### src/rtl/kiwi_boot_pkg.sv
// Shared boot-sequencer types: FSM states, error codes, CPU reset-vector bit indices.
// Pure declarations; no latency or backpressure of its own.
package kiwi_boot_pkg;

  typedef enum logic [2:0] {
    ST_IDLE,
    ST_HDR,
    ST_LOAD,
    ST_CHK,
    ST_BOOT,
    ST_RUN,
    ST_ERROR
  } boot_state_t;

  localparam logic [1:0] ERR_NONE = 2'd0;
  localparam logic [1:0] ERR_LEN  = 2'd1;
  localparam logic [1:0] ERR_CSUM = 2'd2;

  // Bit positions within the CPU's rst[2:1] vector, shared with the CPU core.
  localparam int RST_LOAD = 1;
  localparam int RST_RUN  = 2;

  function automatic logic [2:1] rst_vec(input boot_state_t s);
    logic [2:1] v;
    v = '0;
    case (s)
      ST_LOAD, ST_CHK: v[RST_LOAD] = 1'b1;
      ST_BOOT, ST_RUN: v[RST_RUN]  = 1'b1;
      default:         v = '0;
    endcase
    return v;
  endfunction

endpackage

### src/rtl/boot_csum16.sv
// 16-bit modulo running sum with clear/enable; o_zero flags (sum + i_data) == 0.
// Sum updates one cycle after i_en; o_zero is combinational; no backpressure.
module boot_csum16 (
  input  logic        clk,
  input  logic        rst_n,
  input  logic        i_clr,
  input  logic        i_en,
  input  logic [15:0] i_data,
  output logic        o_zero
);

  logic [15:0] r_sum;
  logic [15:0] w_sum_nxt;

  assign w_sum_nxt = r_sum + i_data;
  assign o_zero    = (w_sum_nxt == 16'h0000);

  always_ff @(posedge clk or negedge rst_n) begin
    if (!rst_n) begin
      r_sum <= '0;
    end else if (i_clr) begin
      r_sum <= '0;
    end else if (i_en) begin
      r_sum <= w_sum_nxt;
    end
  end

endmodule

### src/rtl/cpu_boot_ctrl.sv
// Boot/run sequencer: loads a length-prefixed image into code BRAM, verifies checksum, releases CPU.
// Registered outputs, BRAM write one cycle after accept; s_ready only in HDR/LOAD/CHK, one word/clock.
module cpu_boot_ctrl
  import kiwi_boot_pkg::*;
#(
  parameter int ADDR_W    = 11,
  parameter int MAX_WORDS = 1024
) (
  input  logic              clk,
  input  logic              rst_n,
  input  logic              start,
  input  logic              abort,
  input  logic              s_valid,
  input  logic [15:0]       s_data,
  output logic              s_ready,
  output logic              code_we,
  output logic [ADDR_W-1:0] code_addr,
  output logic [15:0]       code_data,
  output logic [2:1]        cpu_rst,
  output logic              boot_done,
  output logic              busy,
  output logic [1:0]        err,
  output logic [ADDR_W-1:0] words_loaded
);

  localparam logic [ADDR_W-1:0] MAX_W = ADDR_W'(MAX_WORDS);

  boot_state_t       r_state;
  boot_state_t       w_next;
  logic [1:0]        w_err_nxt;
  logic [ADDR_W-1:0] r_len;
  logic [ADDR_W-1:0] r_words_loaded;
  logic [1:0]        r_err;
  logic              r_code_we;
  logic [ADDR_W-1:0] r_code_addr;
  logic [15:0]       r_code_data;
  logic [2:1]        r_cpu_rst;
  logic              r_boot_done;
  logic              r_busy;

  logic w_acc;
  logic w_start_ok;
  logic w_hdr_ok;
  logic w_last;
  logic w_wr;
  logic w_csum_zero;

  assign s_ready    = (r_state == ST_HDR) || (r_state == ST_LOAD) || (r_state == ST_CHK);
  // abort masks every side effect of a word presented in the same cycle
  assign w_acc      = s_valid & s_ready & ~abort;
  assign w_start_ok = start & ~abort &
                      ((r_state == ST_IDLE) || (r_state == ST_RUN) || (r_state == ST_ERROR));
  assign w_hdr_ok   = (s_data != 16'h0000) && (s_data <= 16'(MAX_WORDS));
  assign w_last     = (r_words_loaded == r_len - ADDR_W'(1));
  assign w_wr       = w_acc && (r_state == ST_LOAD);

  boot_csum16 u_csum (
    .clk    (clk),
    .rst_n  (rst_n),
    .i_clr  (w_start_ok),
    .i_en   (w_wr),
    .i_data (s_data),
    .o_zero (w_csum_zero)
  );

  always_ff @(posedge clk or negedge rst_n) begin
    if (!rst_n) begin
      r_state <= ST_IDLE;
    end else begin
      r_state <= w_next;
    end
  end

  always_comb begin
    w_next    = r_state;
    w_err_nxt = r_err;
    if (abort) begin
      w_next = ST_IDLE;
    end else if (w_start_ok) begin
      w_next    = ST_HDR;
      w_err_nxt = ERR_NONE;
    end else begin
      case (r_state)
        ST_HDR: begin
          if (w_acc) begin
            if (w_hdr_ok) begin
              w_next = ST_LOAD;
            end else begin
              w_next    = ST_ERROR;
              w_err_nxt = ERR_LEN;
            end
          end
        end
        ST_LOAD: begin
          if (w_acc && w_last) w_next = ST_CHK;
        end
        ST_CHK: begin
          if (w_acc) begin
            if (w_csum_zero) begin
              w_next = ST_BOOT;
            end else begin
              w_next    = ST_ERROR;
              w_err_nxt = ERR_CSUM;
            end
          end
        end
        ST_BOOT: w_next = ST_RUN;
        default: w_next = r_state;
      endcase
    end
  end

  // Status outputs are registered from the next state so they line up with r_state.
  always_ff @(posedge clk or negedge rst_n) begin
    if (!rst_n) begin
      r_err          <= ERR_NONE;
      r_cpu_rst      <= '0;
      r_boot_done    <= 1'b0;
      r_busy         <= 1'b0;
      r_code_we      <= 1'b0;
      r_code_addr    <= '0;
      r_code_data    <= '0;
      r_len          <= '0;
      r_words_loaded <= '0;
    end else begin
      r_err       <= w_err_nxt;
      r_cpu_rst   <= rst_vec(w_next);
      r_boot_done <= (w_next == ST_BOOT);
      r_busy      <= (w_next == ST_HDR) || (w_next == ST_LOAD) ||
                     (w_next == ST_CHK) || (w_next == ST_BOOT);
      r_code_we   <= w_wr;
      if (w_wr) begin
        r_code_addr <= r_words_loaded;
        r_code_data <= s_data;
      end
      if (w_start_ok) begin
        r_len          <= '0;
        r_words_loaded <= '0;
      end else begin
        if ((r_state == ST_HDR) && w_acc && w_hdr_ok) r_len <= s_data[ADDR_W-1:0];
        if (w_wr && (r_words_loaded != MAX_W)) r_words_loaded <= r_words_loaded + ADDR_W'(1);
      end
    end
  end

  assign err          = r_err;
  assign cpu_rst      = r_cpu_rst;
  assign boot_done    = r_boot_done;
  assign busy         = r_busy;
  assign code_we      = r_code_we;
  assign code_addr    = r_code_addr;
  assign code_data    = r_code_data;
  assign words_loaded = r_words_loaded;

endmodule

### config.mk
export PLATFORM = ihp-sg13g2
export DESIGN_NAME = cpu_boot_ctrl
export DESIGN_NICKNAME = d
export VERILOG_FILES = /design/src/rtl/kiwi_boot_pkg.sv /design/src/rtl/boot_csum16.sv /design/src/rtl/cpu_boot_ctrl.sv
export SDC_FILE = /design/constraint.sdc
export NUM_CORES = 1
export LEC_CHECK = 0
export BUFFER_PORTS_ARGS = -buffer_cell sg13g2_buf_2
export CAP_MARGIN = 5
export CELL_PAD_IN_SITES_DETAIL_PLACEMENT = 0
export CELL_PAD_IN_SITES_GLOBAL_PLACEMENT = 1
export CORE_MARGIN = 22
export CORE_UTILIZATION = 40
export DETAILED_ROUTE_END_ITERATION = 12
export PLACE_DENSITY = 0.71
export RECOVER_POWER = 50
export SLEW_MARGIN = 20
export SYNTH_ARGS = -nofsm -noshare
export SYNTH_HDL_FRONTEND = slang
export SYNTH_SLANG_ARGS = --single-unit
### constraint.sdc
create_clock -name clk -period 1.9 [get_ports clk]
set_clock_uncertainty 0.1 [all_clocks]
set_input_delay 0.095 -clock clk [delete_from_list [all_inputs] [get_ports clk]]
set_output_delay 0.095 -clock clk [all_outputs]
set_load 0.1 [all_outputs]
[Word-level counts from Yosys, hierarchy flattened]
Cells that the tools add are included.
Storage, ports and cells
  bits in registers: 75
  bits of input ports: 21
  output and inout bits: 46
  word-level logic and storage cells: 82
Cells by class
  order comparisons: 1
  bitwise logic cells: 5
  reductions and logical operators: 23
  equality and inequality tests: 17
  $add $sub $neg: 3
  multiplexer cells: 22
Operator list (count)
  2-to-1 mux 11 bit: 4
  2-to-1 mux 16 bit: 2
  2-to-1 mux 3 bit: 6
  adder 16 bit: 1
  <= comparator 16 x 11 -> 1 bit, second input constant: 1
  logical NOT 16 bit: 1
  nonzero test 16 bit: 1
  equality test 3 bit, second input constant: 5
  equality test 3 x 2 -> 1 bit, second input constant: 4
  2-to-1 mux 2 bit: 6
  inequality test 3 x 2 -> 1 bit, second input constant: 4
  case mux 3 bit (4 select lines): 1
  adder 11 x 1 -> 11 bit, second input constant: 1
  equality test 11 bit: 1
  inequality test 11 bit, second input constant: 1
  subtractor 11 x 1 -> 11 bit, second input constant: 1
  logical OR 1 bit: 7
  equality test 3 x 1 -> 1 bit, second input constant: 2
  logical AND 1 bit: 6
  AND reduction 6 bit: 1
  nonzero test 2 bit: 3
  bitwise AND 1 bit: 4
  case mux 2 bit (2 select lines): 1
  OR reduction 2 bit: 2
  other kinds (4): 5

[Depth between registers and ports, before layout]
Gate-level depths: netlist (run 1).
  depth after elaboration: 14
  depth in mapped cells: 12
  mapped depth without buffers: 9

[Modules after synthesis]
From an unflattened synthesis (run 1), not the netlist that was laid out.
Second synthesis, totals
  cells, all modules: 536
  area total of the unflattened synthesis: 8609.0 um2
Modules (own cells, without submodules)
  cpu_boot_ctrl: times used 1, seq. area each 2890.3 um2, cells an instance 269, area an instance 5334.3 um2
  boot_csum16: times used 1, seq. area each 783.8 um2, cells an instance 267, area an instance 3274.7 um2

[Worst setup path after synthesis (run 1)]
No wires, ideal clock.
  path kind: flip-flop to flip-flop
  start: register r_words_loaded[1] (netlist: words_loaded[1])
  end: register r_busy (netlist: busy)
  library setup time: 0.124 ns
  stages on the path, launching flop included: 11
  arrival: 1.626 ns
  slack: 0.050 ns
  required time: 1.676 ns
  buffers on the path: 1
  period minus slack after synthesis: 1.850 ns
  cell sequence: dfrbpq_1 buf_1 nor2b_1 o21ai_1 o21ai_1 a21o_1 nand4_1 or4_1 and4_1 or4_1 a21oi_1
On the way
  longest elaborated chain between the ends: 10
  elaborated cells between the ends (all ways): 13
  those cells by class: eq/ne (5); mux (4); reduce/logical (4)
RTL lines
  start, declared: line cpu_boot_ctrl.sv:32  | logic [ADDR_W-1:0] r_words_loaded;
  start signal, assigned: line cpu_boot_ctrl.sv:141  | if (w_wr && (r_words_loaded != MAX_W)) r_words_loaded <= r_words_loaded + ADDR_W'(1);
  equality test 11 bit (*): line cpu_boot_ctrl.sv:54  | assign w_last = (r_words_loaded == r_len - ADDR_W'(1));
  logical AND 1 bit (*): line cpu_boot_ctrl.sv:95  | if (w_acc && w_last) w_next = ST_CHK;
  2-to-1 mux 3 bit (*): line cpu_boot_ctrl.sv:95
  case mux 3 bit (4 select lines) (*): line cpu_boot_ctrl.sv:83  | case (r_state)
  2-to-1 mux 3 bit (*): line cpu_boot_ctrl.sv:79  | end else if (w_start_ok) begin
  2-to-1 mux 3 bit (*): line cpu_boot_ctrl.sv:77  | if (abort) begin
  equality test 3 x 1 -> 1 bit / equality test 3 x 2 -> 1 bit (equally long branches): line cpu_boot_ctrl.sv:129  | r_busy <= (w_next == ST_HDR) || (w_next == ST_LOAD) ||
  logical OR 1 bit (2 in a row): line cpu_boot_ctrl.sv:129
  logical OR 1 bit (*): line cpu_boot_ctrl.sv:130  | (w_next == ST_CHK) || (w_next == ST_BOOT);
  end signal, assigned: line cpu_boot_ctrl.sv:129
  end, declared: line cpu_boot_ctrl.sv:39  | logic r_busy;
Mark *: on every way between the ends. The rest lies on a longest branch, timed or not.
A chain may end at the register's enable or synchronous reset.

[Final worst setup path (run 1)]
  start: register u_csum.r_sum[6]
  end: register r_state[1]
On the way
  longest elaborated chain between the ends: 7
RTL lines
  start, declared: line boot_csum16.sv:12  | logic [15:0] r_sum;
  start signal, assigned: line boot_csum16.sv:24  | r_sum <= w_sum_nxt;
  adder 16 bit: line boot_csum16.sv:15  | assign w_sum_nxt = r_sum + i_data;
  logical NOT 16 bit: line boot_csum16.sv:16  | assign o_zero = (w_sum_nxt == 16'h0000);
  2-to-1 mux 2 bit: line cpu_boot_ctrl.sv:99  | if (w_csum_zero) begin
  2-to-1 mux 3 bit: line cpu_boot_ctrl.sv:98  | if (w_acc) begin
  case mux 3 bit (4 select lines): line cpu_boot_ctrl.sv:83
  2-to-1 mux 3 bit: line cpu_boot_ctrl.sv:79
  2-to-1 mux 3 bit: line cpu_boot_ctrl.sv:77
  via w_next[1]: line cpu_boot_ctrl.sv:29  | boot_state_t w_next;
  end signal, assigned: line cpu_boot_ctrl.sv:70  | r_state <= w_next;
  end, declared: line cpu_boot_ctrl.sv:28  | boot_state_t r_state;
The timed path passes the listed nets, and every way through them passes these cells.

==> results.yml, run 1 <==
run_status:
  outcome: "finished, violations left"
  failed_checks: "fanout limit, setup timing"
synth:
  combinational_family_with_the_most_area_after_synthesis: "simple AND/OR/NAND/NOR gates"
  post_synth_instance_area_sq_um: 9220
  synth-xor-area-share: 0.0677
  syn_area_per_cell_sq_um: 14.6
  synth.cells.most_frequent: "dfrbpq_1 (75), o21ai_1 (75), nand2_1 (59), nor2_1 (44), a21oi_1 (40)"
  yosysWarningCount: 1
  netlist.area_leader.share: 0.399
  synth_top_cells_by_area: "dfrbpq_1 (40%), o21ai_1 (7.4%), nand2_1 (4.6%)"
  synth_mux_area_frac: 0.0413
  synth_top_cell_by_area: "dfrbpq_1"
  synth_compound_gate_area_share: 0.165
  synthesis.instances: 630
  mappedNetlistNets: 651
  seq_area_frac_synth: 0.399
  ys.flop_type: "dfrbpq_1"
  synth.ff_latch_count: 75
  synth.lib_cells_used.distinct: 33
  post_synthesis_simple_gate_area_fraction: 0.236
place:
  portBuffers: 66
  routabilityCongestion: 0.519
  place.detailed.hpwl_mm: 15.7
  pre_cts_setup_slack_ps: -61.7
  placedCellCount: 736
  place_area_sq_um: 9910
floorplanning:
  dieWidth_um: 196
  well_tap_count: 0
  die_height_um: 196
  design.die.area_sq_um: 38300
  initial_core_util: 0.412
  row_count: 39
  core_sq_um: 22400
  top_level_ports: 67
finish:
  final_nets: 796
  flow.area_growth_from_synthesis_pct: 18.1
  post_route_cells_drive_above_1_share: 0.0900
  instances_no_fill: 778
  antenna-diode-count: 0
  final_core_utilization: 0.487
  final_design_area_no_fill_sq_um: 10900
clocking:
  ctsLongestPathBuffers: 2
  clock_sinks: 75
  clkLatencyLatePin_ps: 300
  cts_tree: "built"
  cts.root.buffer_cell: "buf_8"
  cts.clk_slew.worst_paths_ps: 30
  cts-buffers-inserted: 17
  h-tree-depth: 4
timing:
  setup_repair_after_global_routing_missed_its_margin: "true"
  fin_crit_ps: 1910
  final-setup-viol-count: 1
  worst_slack_ps: -6.41
  timing.fmax_mhz: 525
  slew_viol_final: 0
  pins_over_their_fanout_limit: 1
  slew_at_the_pin_closest_to_its_max_slew_limit_ps: 435
  final.period_utilization: 1.00
  report.final.hold_viol_count: 0
  worst_slew_slack_as_a_fraction_of_its_limit: 0.827
worst_hold_path:
  worst_hold_path_type: "input pin to flop"
  hold_path_startpoint: "s_data[10]"
routing:
  detail_route.wirelength_mm: 19.6
  routedWlPerCell_um: 25.2
  detailroute.via_count: 4794
  antenna_violating_nets_post_route: 0
  drt_first_pass_iters: 4
  route.detailed.drc: 0
  detail_route.vias_per_cell: 6.16
  drt_iter0_drc: 186
pwr:
  power.density_nw_per_um2: 449
  comb_power_share: 0.156
  switchingPower_mw: 1.15
  static-leakage-power_nw: 766
  sw_frac_of_total: 0.235
  pwr-share-seq: 0.475
  p_total_mw: 4.89
  power.ir.vdd_worst_mv: 16.7
  power.internal_mw: 3.74
  power.share.clock: 0.369
worst_setup_path:
  cp_startpoint: "u_csum.r_sum[6]"
  worst-setup-path-type: "flop to flop"
  worst_r2r_startpoint: "u_csum.r_sum[6]"
  crit_path_end: "r_state[1]"
  worstRegToRegCells: 12
  worstPathMaxFanout: 4
  r2r_slack_ps: -6
  cp_data_arrival_time_ps: 1980
  critical_path.endpoint_type: "flop"
  worst_ep_required_time_ps: 1970
  crit-reg2reg-capture: "r_state[1]"
  crit_path_start_kind: "flop"
global_routing:
  globalRouteOverflowTotal: 0
  grt_max_degree: 17
  initial_antenna_violation_count: 0
  groute.usage.overall: 0.0694
  wire_length_of_the_first_global_routing_pass_mm: 31.1
  via_count_of_the_first_global_routing_pass: 4802
job:
  maxCapViolations: 0
layout make-up:
cell class,instances,area (sq um)
clock buffers,17,749
clock inverters,5,27.2
fillers,1382,11500
inverters,34,185
multi-input cells,459,4730
flip-flops and latches,75,3680
repair buffers,188,1510
flip-flops by register name, summed over array words and instances, names as in the netlist, 2 cells and up:
name / flops
code_addr: 11
code_data: 16
cpu_rst: 2
err: 2
r_len: 11
r_state: 3
u_csum.r_sum: 16
words_loaded: 11
worst min path at each step:
stage	end	slack [ps]	cells after the start
detailed placement	code_data[6]	180	2
global placement	code_data[2]	170	2
CTS	code_data[10]	9	3
global route	r_len[10]	30	3
finish	r_len[10]	20	3
floorplan	boot_done	90	0
layout by cell type, fill, tap and decap left out, types with 2 or more instances in the layout:
cell type,instances
xor2_1,14
nand3_1,28
nor2_1,42
and4_1,6
nand2b_1,7
buf_1,142
and2_1,14
a21oi_1,39
xnor2_1,29
o21ai_1,75
nand2_1,59
or2_1,9
nand3b_1,3
nor2_2,4
buf_2,37
buf_16,16
a22oi_1,8
dlygate4sd3_1,7
nor3_2,2
or3_1,5
nand4_1,7
inv_1,39
and3_1,5
dfrbpq_1,71
a21o_1,19
a221oi_1,9
mux2_1,21
nor4_1,11
nor3_1,21
dfrbpq_2,4
a21oi_2,2
buf_4,2
nor2b_1,13
or4_1,5
per-stage QoR:
step | setup TNS [ps] | hold WS, ps
after detailed placement | -222 | 175
final | -6.41 | 23.8
after CTS | -0.292 | 9.39
after floorplan | 0 | 92.0
after global routing | -821 | 31.5
after global placement | -11.8 | 173
worst max-delay path, cell delays in order (launching register included):
cell	delay, ps
dfrbpq_1	210
buf_2	120
xnor2_1	170
buf_2	140
nor4_1	50
or3_1	140
a21oi_1	80
o21ai_1	120
nor3_2	120
and4_1	200
buf_1	100
and4_1	180
a21oi_1	60
power groups by stage:
| stage | Clock [mW] | Sequential (mW) | Combinational, mW |
|---|---|---|---|
| after detailed placement | 0 | 2.34 | 0.767 |
| after global routing | 1.90 | 2.33 | 0.819 |
| after global placement | 0 | 2.34 | 0.760 |
| after CTS | 1.84 | 2.33 | 0.783 |
| final | 1.80 | 2.32 | 0.761 |
| after floorplan | 0 | 2.64 | 0.280 |
metal layers:
metal   vias up  GRT usage  wire [um]
Metal1     2516          -          -
Metal4        0    0.00104        383
Metal2     2191      0.171      10500
Metal5        -          0          0
Metal3       87      0.112       8760
what timing repair did:
| action | CTS | global route |
|---|---|---|
| hold buffers | 7 | 0 |
| setup endpoints to repair | 6 | 12 |
| pin swaps | 12 | 12 |
| gates resized for setup | 3 | 9 |
| hold endpoints to repair | 13 | 0 |
| setup buffers | 8 | 6 |
cell families (layout without fill, tap and decap cells):
| group | after synthesis | count (layout) |
|---|---|---|
| buf+inv | 96 | 244 |
| mux | 21 | 21 |
| xor+xnor | 43 | 43 |
| compound gates | 152 | 152 |
| flops | 75 | 75 |
| simple gates | 243 | 243 |
Power figures use the tool's default switching activity.
==> run 2: changes to the inputs <==
--- a/config.mk
+++ b/config.mk
@@ -9,7 +9,7 @@
 export CAP_MARGIN = 5
 export CELL_PAD_IN_SITES_DETAIL_PLACEMENT = 0
 export CELL_PAD_IN_SITES_GLOBAL_PLACEMENT = 1
-export CORE_MARGIN = 22
+export CORE_MARGIN = 18
 export CORE_UTILIZATION = 40
 export DETAILED_ROUTE_END_ITERATION = 12
 export PLACE_DENSITY = 0.71
==> run 2 against run 1 <==
The run still ends with fanout limit, setup timing unresolved. Critical path depth decreased by 1. Register-to-register slack got worse by 40 ps. Global-route usage is 0.37 points higher. Design area fell by 0.30%. Sequential cell count stayed put. Non-clock buffer count shrank 5. Largest cell class unchanged. First-iteration DRC count increased by 54%. Setup slack worse by 37 ps.
==> results.yml, run 2 (same netlist as run 1, synthesis figures left out) <==
worst_setup_path:
  critical_path.endpoint_type: "flop"
  cp_data_arrival_time_ps: 2000
  cpMostUsedCell: "o21ai_1"
  crit_path_start_kind: "flop"
  worst_ep_required_time_ps: 1960
  worstRegToRegCells: 11
  crit-reg2reg-capture: "err[0]"
  critical-path-max-stage-delay_ps: 230
  worstPathMaxFanout: 5
  worst-setup-path-type: "flop to flop"
  path_cells: "a21o_1 > a221oi_1 > nand3b_1 > nand4_1 > buf_1 > a221oi_1 > o21ai_1 > o21ai_1 > nand4_1 > buf_2 > o21ai_1"
  r2r_slack_ps: -40
  worst_r2r_startpoint: "u_csum.r_sum[3]"
  critPathSlowestCell: "a221oi_1"
timing:
  final-setup-viol-count: 5
  worst_slack_ps: -43.7
  timing.fmax_mhz: 514
  final.period_utilization: 1.02
  pins_over_their_fanout_limit: 1
  slew_viol_final: 0
  fin_worst_hold_slack_ps: 14.2
  setup_repair_after_global_routing_missed_its_margin: "true"
  slew_at_the_pin_closest_to_its_max_slew_limit_ps: 441
  worst_slew_slack_as_a_fraction_of_its_limit: 0.824
  report.final.hold_viol_count: 0
  fin_crit_ps: 1940
floorplanning:
  design.die.area_sq_um: 35300
  top_level_ports: 67
  core_sq_um: 22300
  die_height_um: 188
  dieWidth_um: 188
  well_tap_count: 0
  initial_core_util: 0.414
  row_count: 39
pwr:
  pwr-share-seq: 0.478
  power.share.clock: 0.367
  power.internal_mw: 3.74
  power.density_nw_per_um2: 448
  switchingPower_mw: 1.13
  power.ir.vdd_worst_mv: 8.91
  static-leakage-power_nw: 770
  sw_frac_of_total: 0.232
  comb_power_share: 0.156
worst_hold_path:
  whs_endpoint: "r_len[10]"
  worst_hold_path_type: "input pin to flop"
  hold_path_startpoint: "s_data[10]"
  holdPathStages: 3
clocking:
  cts.root.buffer_cell: "buf_8"
  clock_sinks: 75
  ctsLongestPathBuffers: 2
  cts-buffers-inserted: 17
  clkLatencyLatePin_ps: 290
  h-tree-depth: 4
  cts_tree: "built"
  cts.clk_slew.worst_paths_ps: 30
finish:
  most-common-layout-cells: "buf_1 (140), o21ai_1 (75), dfrbpq_1 (73)"
  final_nets: 791
  post_route_cells_drive_above_1_share: 0.0841
  final_core_utilization: 0.487
  final_design_area_no_fill_sq_um: 10800
  filler_cell_count: 1353
  layout.cells.most_common: "buf_1"
  antenna-diode-count: 0
  flow.area_growth_from_synthesis_pct: 17.7
routing:
  detail_route.wirelength_mm: 19.0
  detailroute.via_count: 4757
  antenna_violating_nets_post_route: 0
  route.detailed.drc: 0
  detail_route.vias_per_cell: 6.15
  drt_first_pass_iters: 4
  routedWlPerCell_um: 24.6
  drt_iter0_drc: 286
place:
  place_area_sq_um: 9930
  portBuffers: 66
  routabilityCongestion: 0.485
  place.detailed.hpwl_mm: 15.3
global_routing:
  groute.usage.overall: 0.0731
  via_count_of_the_first_global_routing_pass: 4824
  wire_length_of_the_first_global_routing_pass_mm: 30.4
  initial_antenna_violation_count: 0
  grt_max_degree: 17
  globalRouteOverflowTotal: 0
job:
  maxCapViolations: 0
run_status:
  failed_checks: "fanout limit, setup timing"
  outcome: "finished, violations left"
==> run 2: cell types whose count changed in the layout (fill, tap and decap cells not counted) <==
cell	change
a21oi_1	-1
buf_4	+2
buf_1	-2
dfrbpq_2	-2
nor2_2	-1
dfrbpq_1	+2
a21oi_2	+1
nor2_1	+1
buf_2	-5
==> run 2: power by group through the flow <==
stage	clock network [mW]	registers [mW]	logic, mW
3_3_place_gp	0	2.34	0.758
2_1_floorplan	0	2.64	0.280
5_1_grt	1.88	2.33	0.808
3_5_place_dp	0	2.35	0.762
4_1_cts	1.82	2.33	0.774
6_report	1.78	2.32	0.757
==> run 2: repair_timing <==
item                       CTS  global route
hold buffers                 7             0
setup endpoints to repair    6             8
setup buffers                3             5
hold endpoints to repair    11             0
resized for setup            3             9
pin swaps                    3            12
==> run 2: final cells by class <==
class | count | area (sq um) | share of cell area
clock buffer | 17 | 749 | 0.0691
clock inverter | 5 | 27.2 | 0.00251
inverter | 34 | 185 | 0.0171
multi-input combinational | 459 | 4730 | 0.436
sequential | 75 | 3680 | 0.339
timing repair buffer | 183 | 1480 | 0.136
==> run 2: layer usage <==
metal,share of wire,wire length (um),vias up,track usage
Metal1,-,-,2501,-
Metal2,0.53,10100,2187,0.180
Metal3,0.46,8650,69,0.120
Metal4,0.013,244,0,0
Metal5,0,0,-,0
==> run 2: how the worst max path moves through the flow <==
stage	startpoint	end	slack (ps)	cells past startpoint
after detailed placement	u_csum.r_sum[5]	err[0]	-70	11
after CTS	u_csum.r_sum[0]	err[0]	3	10
after global placement	u_csum.r_sum[5]	busy	-50	11
after global routing	u_csum.r_sum[0]	err[0]	-140	11
final	u_csum.r_sum[3]	err[0]	-40	11
after floorplan	words_loaded[1]	busy	50	10
==> run 2: stage by stage <==
stage	std cells	total power, mW	setup WS, ps	TNS, ps
after floorplan	630	2.92	50.1	0
after global placement	736	3.10	-48.7	-158
after detailed placement	736	3.11	-74.0	-323
after CTS	768	4.92	3.30	0
after global routing	773	5.02	-139	-726
final	773	4.87	-43.7	-138
==> run 2: worst max-delay path, delay by kind of cell (launching register included) <==
family,cells,cell delay [ps]
buffers and inverters,2,230
AO/OA/AOI/OAI,6,820
flip-flops,1,200
AND/OR/NAND/NOR,3,450
==> run 3: changes to the inputs <==
--- a/config.mk
+++ b/config.mk
@@ -5,7 +5,7 @@
 export SDC_FILE = /design/constraint.sdc
 export NUM_CORES = 1
 export LEC_CHECK = 0
-export BUFFER_PORTS_ARGS = -buffer_cell sg13g2_buf_2
+export BUFFER_PORTS_ARGS = -buffer_cell sg13g2_buf_4
 export CAP_MARGIN = 5
 export CELL_PAD_IN_SITES_DETAIL_PLACEMENT = 0
 export CELL_PAD_IN_SITES_GLOBAL_PLACEMENT = 1
==> constraint.sdc (replaced) <==
create_clock -name clk -period 1.9 [get_ports clk]
set_clock_uncertainty 0.1 [all_clocks]
set_input_delay 0.38 -clock clk [delete_from_list [all_inputs] [get_ports clk]]
set_output_delay 0.38 -clock clk [all_outputs]
set_load 0.1 [all_outputs]
==> run 3 against run 2 <==
The flow still finishes with violations (fanout limit, setup timing). Critical path depth rose by 1. Setup slack got worse by 50 ps. Clock power barely moved. Highest routed layer unchanged. Sequential power barely moved. Via count rose by 3.8%. Power rose by 1.6%. Sequential cell count did not move. Fmax fell by 2.5%. Final cell count rose by 9.2%. Die area did not move. Hold slack improved by 170 ps.
==> results.yml, run 3 (same netlist as run 1, synthesis figures left out) <==
place:
  portBuffers: 66
  place.detailed.hpwl_mm: 16.1
  place_area_sq_um: 10800
  routabilityCongestion: 0.489
  pre_cts_setup_slack_ps: -347
pwr:
  power.density_nw_per_um2: 422
  switchingPower_mw: 1.15
  comb_power_share: 0.168
  static-leakage-power_nw: 727
  power.share.clock: 0.361
  power.ir.vdd_worst_mv: 8.42
  p_total_mw: 4.94
  sw_frac_of_total: 0.232
  power.internal_mw: 3.79
  pwr-share-seq: 0.472
clocking:
  post_cts_hold_buffer_count: 0
  h-tree-depth: 4
  ctsLongestPathBuffers: 2
  cts.root.buffer_cell: "buf_8"
  cts-buffers-inserted: 17
  cts_tree: "built"
  clkLatencyLatePin_ps: 290
  clock_sinks: 75
  cts.clk_slew.worst_paths_ps: 30
floorplanning:
  design.die.area_sq_um: 35300
  core_sq_um: 22300
  initial_core_util: 0.414
  die_height_um: 188
  row_count: 39
  top_level_ports: 67
  dieWidth_um: 188
  well_tap_count: 0
worst_setup_path:
  worstPathMaxFanout: 3
  critical_path.endpoint_type: "flop"
  crit-reg2reg-capture: "cpu_rst[2]"
  worst_r2r_startpoint: "u_csum.r_sum[1]"
  worst-setup-path-type: "flop to flop"
  cp_data_arrival_time_ps: 2060
  crit_path_end: "cpu_rst[2]"
  r2r_slack_ps: -90
  cp_startpoint: "u_csum.r_sum[1]"
  worst_ep_required_time_ps: 1960
  worstRegToRegCells: 12
  crit_path_start_kind: "flop"
timing:
  report.final.hold_viol_count: 0
  fin_crit_ps: 1990
  final-setup-viol-count: 6
  worst_slew_slack_as_a_fraction_of_its_limit: 0.825
  pins_over_their_fanout_limit: 1
  final.period_utilization: 1.05
  setup_repair_after_global_routing_missed_its_margin: "true"
  slew_viol_final: 0
  fin_worst_hold_slack_ps: 186
  worst_slack_ps: -93.2
  slew_at_the_pin_closest_to_its_max_slew_limit_ps: 438
  timing.fmax_mhz: 502
global_routing:
  initial_antenna_violation_count: 0
  wire_length_of_the_first_global_routing_pass_mm: 32.4
  via_count_of_the_first_global_routing_pass: 5058
  groute.usage.overall: 0.0775
  globalRoute.busiestLayer: "Metal2"
  grt_util_metal4: 0
  grt_max_degree: 17
  metal3_usage: 0.119
  grt.metal2_usage: 0.201
  globalRouteOverflowTotal: 0
finish:
  most-common-layout-cells: "buf_1 (178), o21ai_1 (75), dfrbpq_1 (69)"
  filler_cell_count: 1332
  final_nets: 862
  flow.area_growth_from_synthesis_pct: 26.9
  post_route_cells_drive_above_1_share: 0.139
  layout.cells.most_common: "buf_1"
  antenna-diode-count: 0
  final_design_area_no_fill_sq_um: 11700
run_status:
  failed_checks: "fanout limit, setup timing"
  outcome: "finished, violations left"
routing:
  detailroute.wirelength.metal4_um: 328
  detail_route.vias_per_cell: 5.85
  drt_first_pass_iters: 4
  routedWlPerCell_um: 23.7
  detailroute.via_count: 4939
  antenna_violating_nets_post_route: 0
  routed-wl-metal3_mm: 8.47
  route.detailed.drc: 0
  wl_metal2_mm: 11.2
  drt_iter0_drc: 286
  detail_route.wirelength_mm: 20.0
job:
  maxCapViolations: 0
worst_hold_path:
  worst_hold_path_type: "flop to flop"
==> run 3: cell type report <==
class / count / area, sq um / share of cell area
clock buffer: 17 / 749 / 0.0641
timing repair buffer: 254 / 2270 / 0.194
inverter: 34 / 185 / 0.0158
multi-input combinational: 459 / 4780 / 0.408
clock inverter: 5 / 27.2 / 0.00233
sequential: 75 / 3690 / 0.315
==> run 3: routing by layer <==
metal / part of all wire / vias to the layer above
Metal1: - / 2642
Metal2: 0.56 / 2227
Metal3: 0.42 / 70
Metal4: 0.016 / 0
Metal5: 0 / -
==> run 3: power by group through the flow <==
stage / clock network, mW / logic (mW) / registers (mW)
CTS: 1.82 / 0.862 / 2.33
detailed placement: 0 / 0.849 / 2.35
finish: 1.78 / 0.828 / 2.33
global route: 1.89 / 0.885 / 2.34
floorplan: 0 / 0.283 / 2.64
global placement: 0 / 0.839 / 2.35
==> run 3: stage by stage <==
| step | instances | TNS, ps | util |
|---|---|---|---|
| 2_1_floorplan | 630 | -15.9 | - |
| 3_3_place_gp | 796 | -2810 | 0.483 |
| 3_5_place_dp | 796 | -3220 | 0.483 |
| 4_1_cts | 837 | -126 | 0.527 |
| 5_1_grt | 844 | -1110 | 0.525 |
| 6_report | 844 | -413 | 0.525 |
==> run 3: what timing repair did <==
action | in CTS | in global routing
gates resized for setup | 13 | 10
endpoints found under the setup margin | 6 | 7
setup buffers | 19 | 10
cloned | 0 | 0
pin swaps | 16 | 19
==> run 3: worst min-delay path by stage <==
stage	from	cells after the start	endpoint
floorplan	u_csum.r_sum[15]	2	u_csum.r_sum[15]
global placement	code_data[2]	2	code_data[2]
detailed placement	code_data[2]	2	code_data[2]
CTS	s_data[15]	2	code_data[15]
global route	s_data[15]	2	code_data[15]
finish	code_data[8]	2	code_data[8]
==> run 3: worst max-delay path: stages (launching register included) <==
cell and delay [ps]:
dfrbpq_2 200, a21o_1 130, a221oi_1 160, buf_2 120, nand3b_1 100, nand4_1 130
buf_2 120, a221oi_1 150, o21ai_1 90, o21ai_1 190, nand4_1 180, buf_2 130
o21ai_1 80
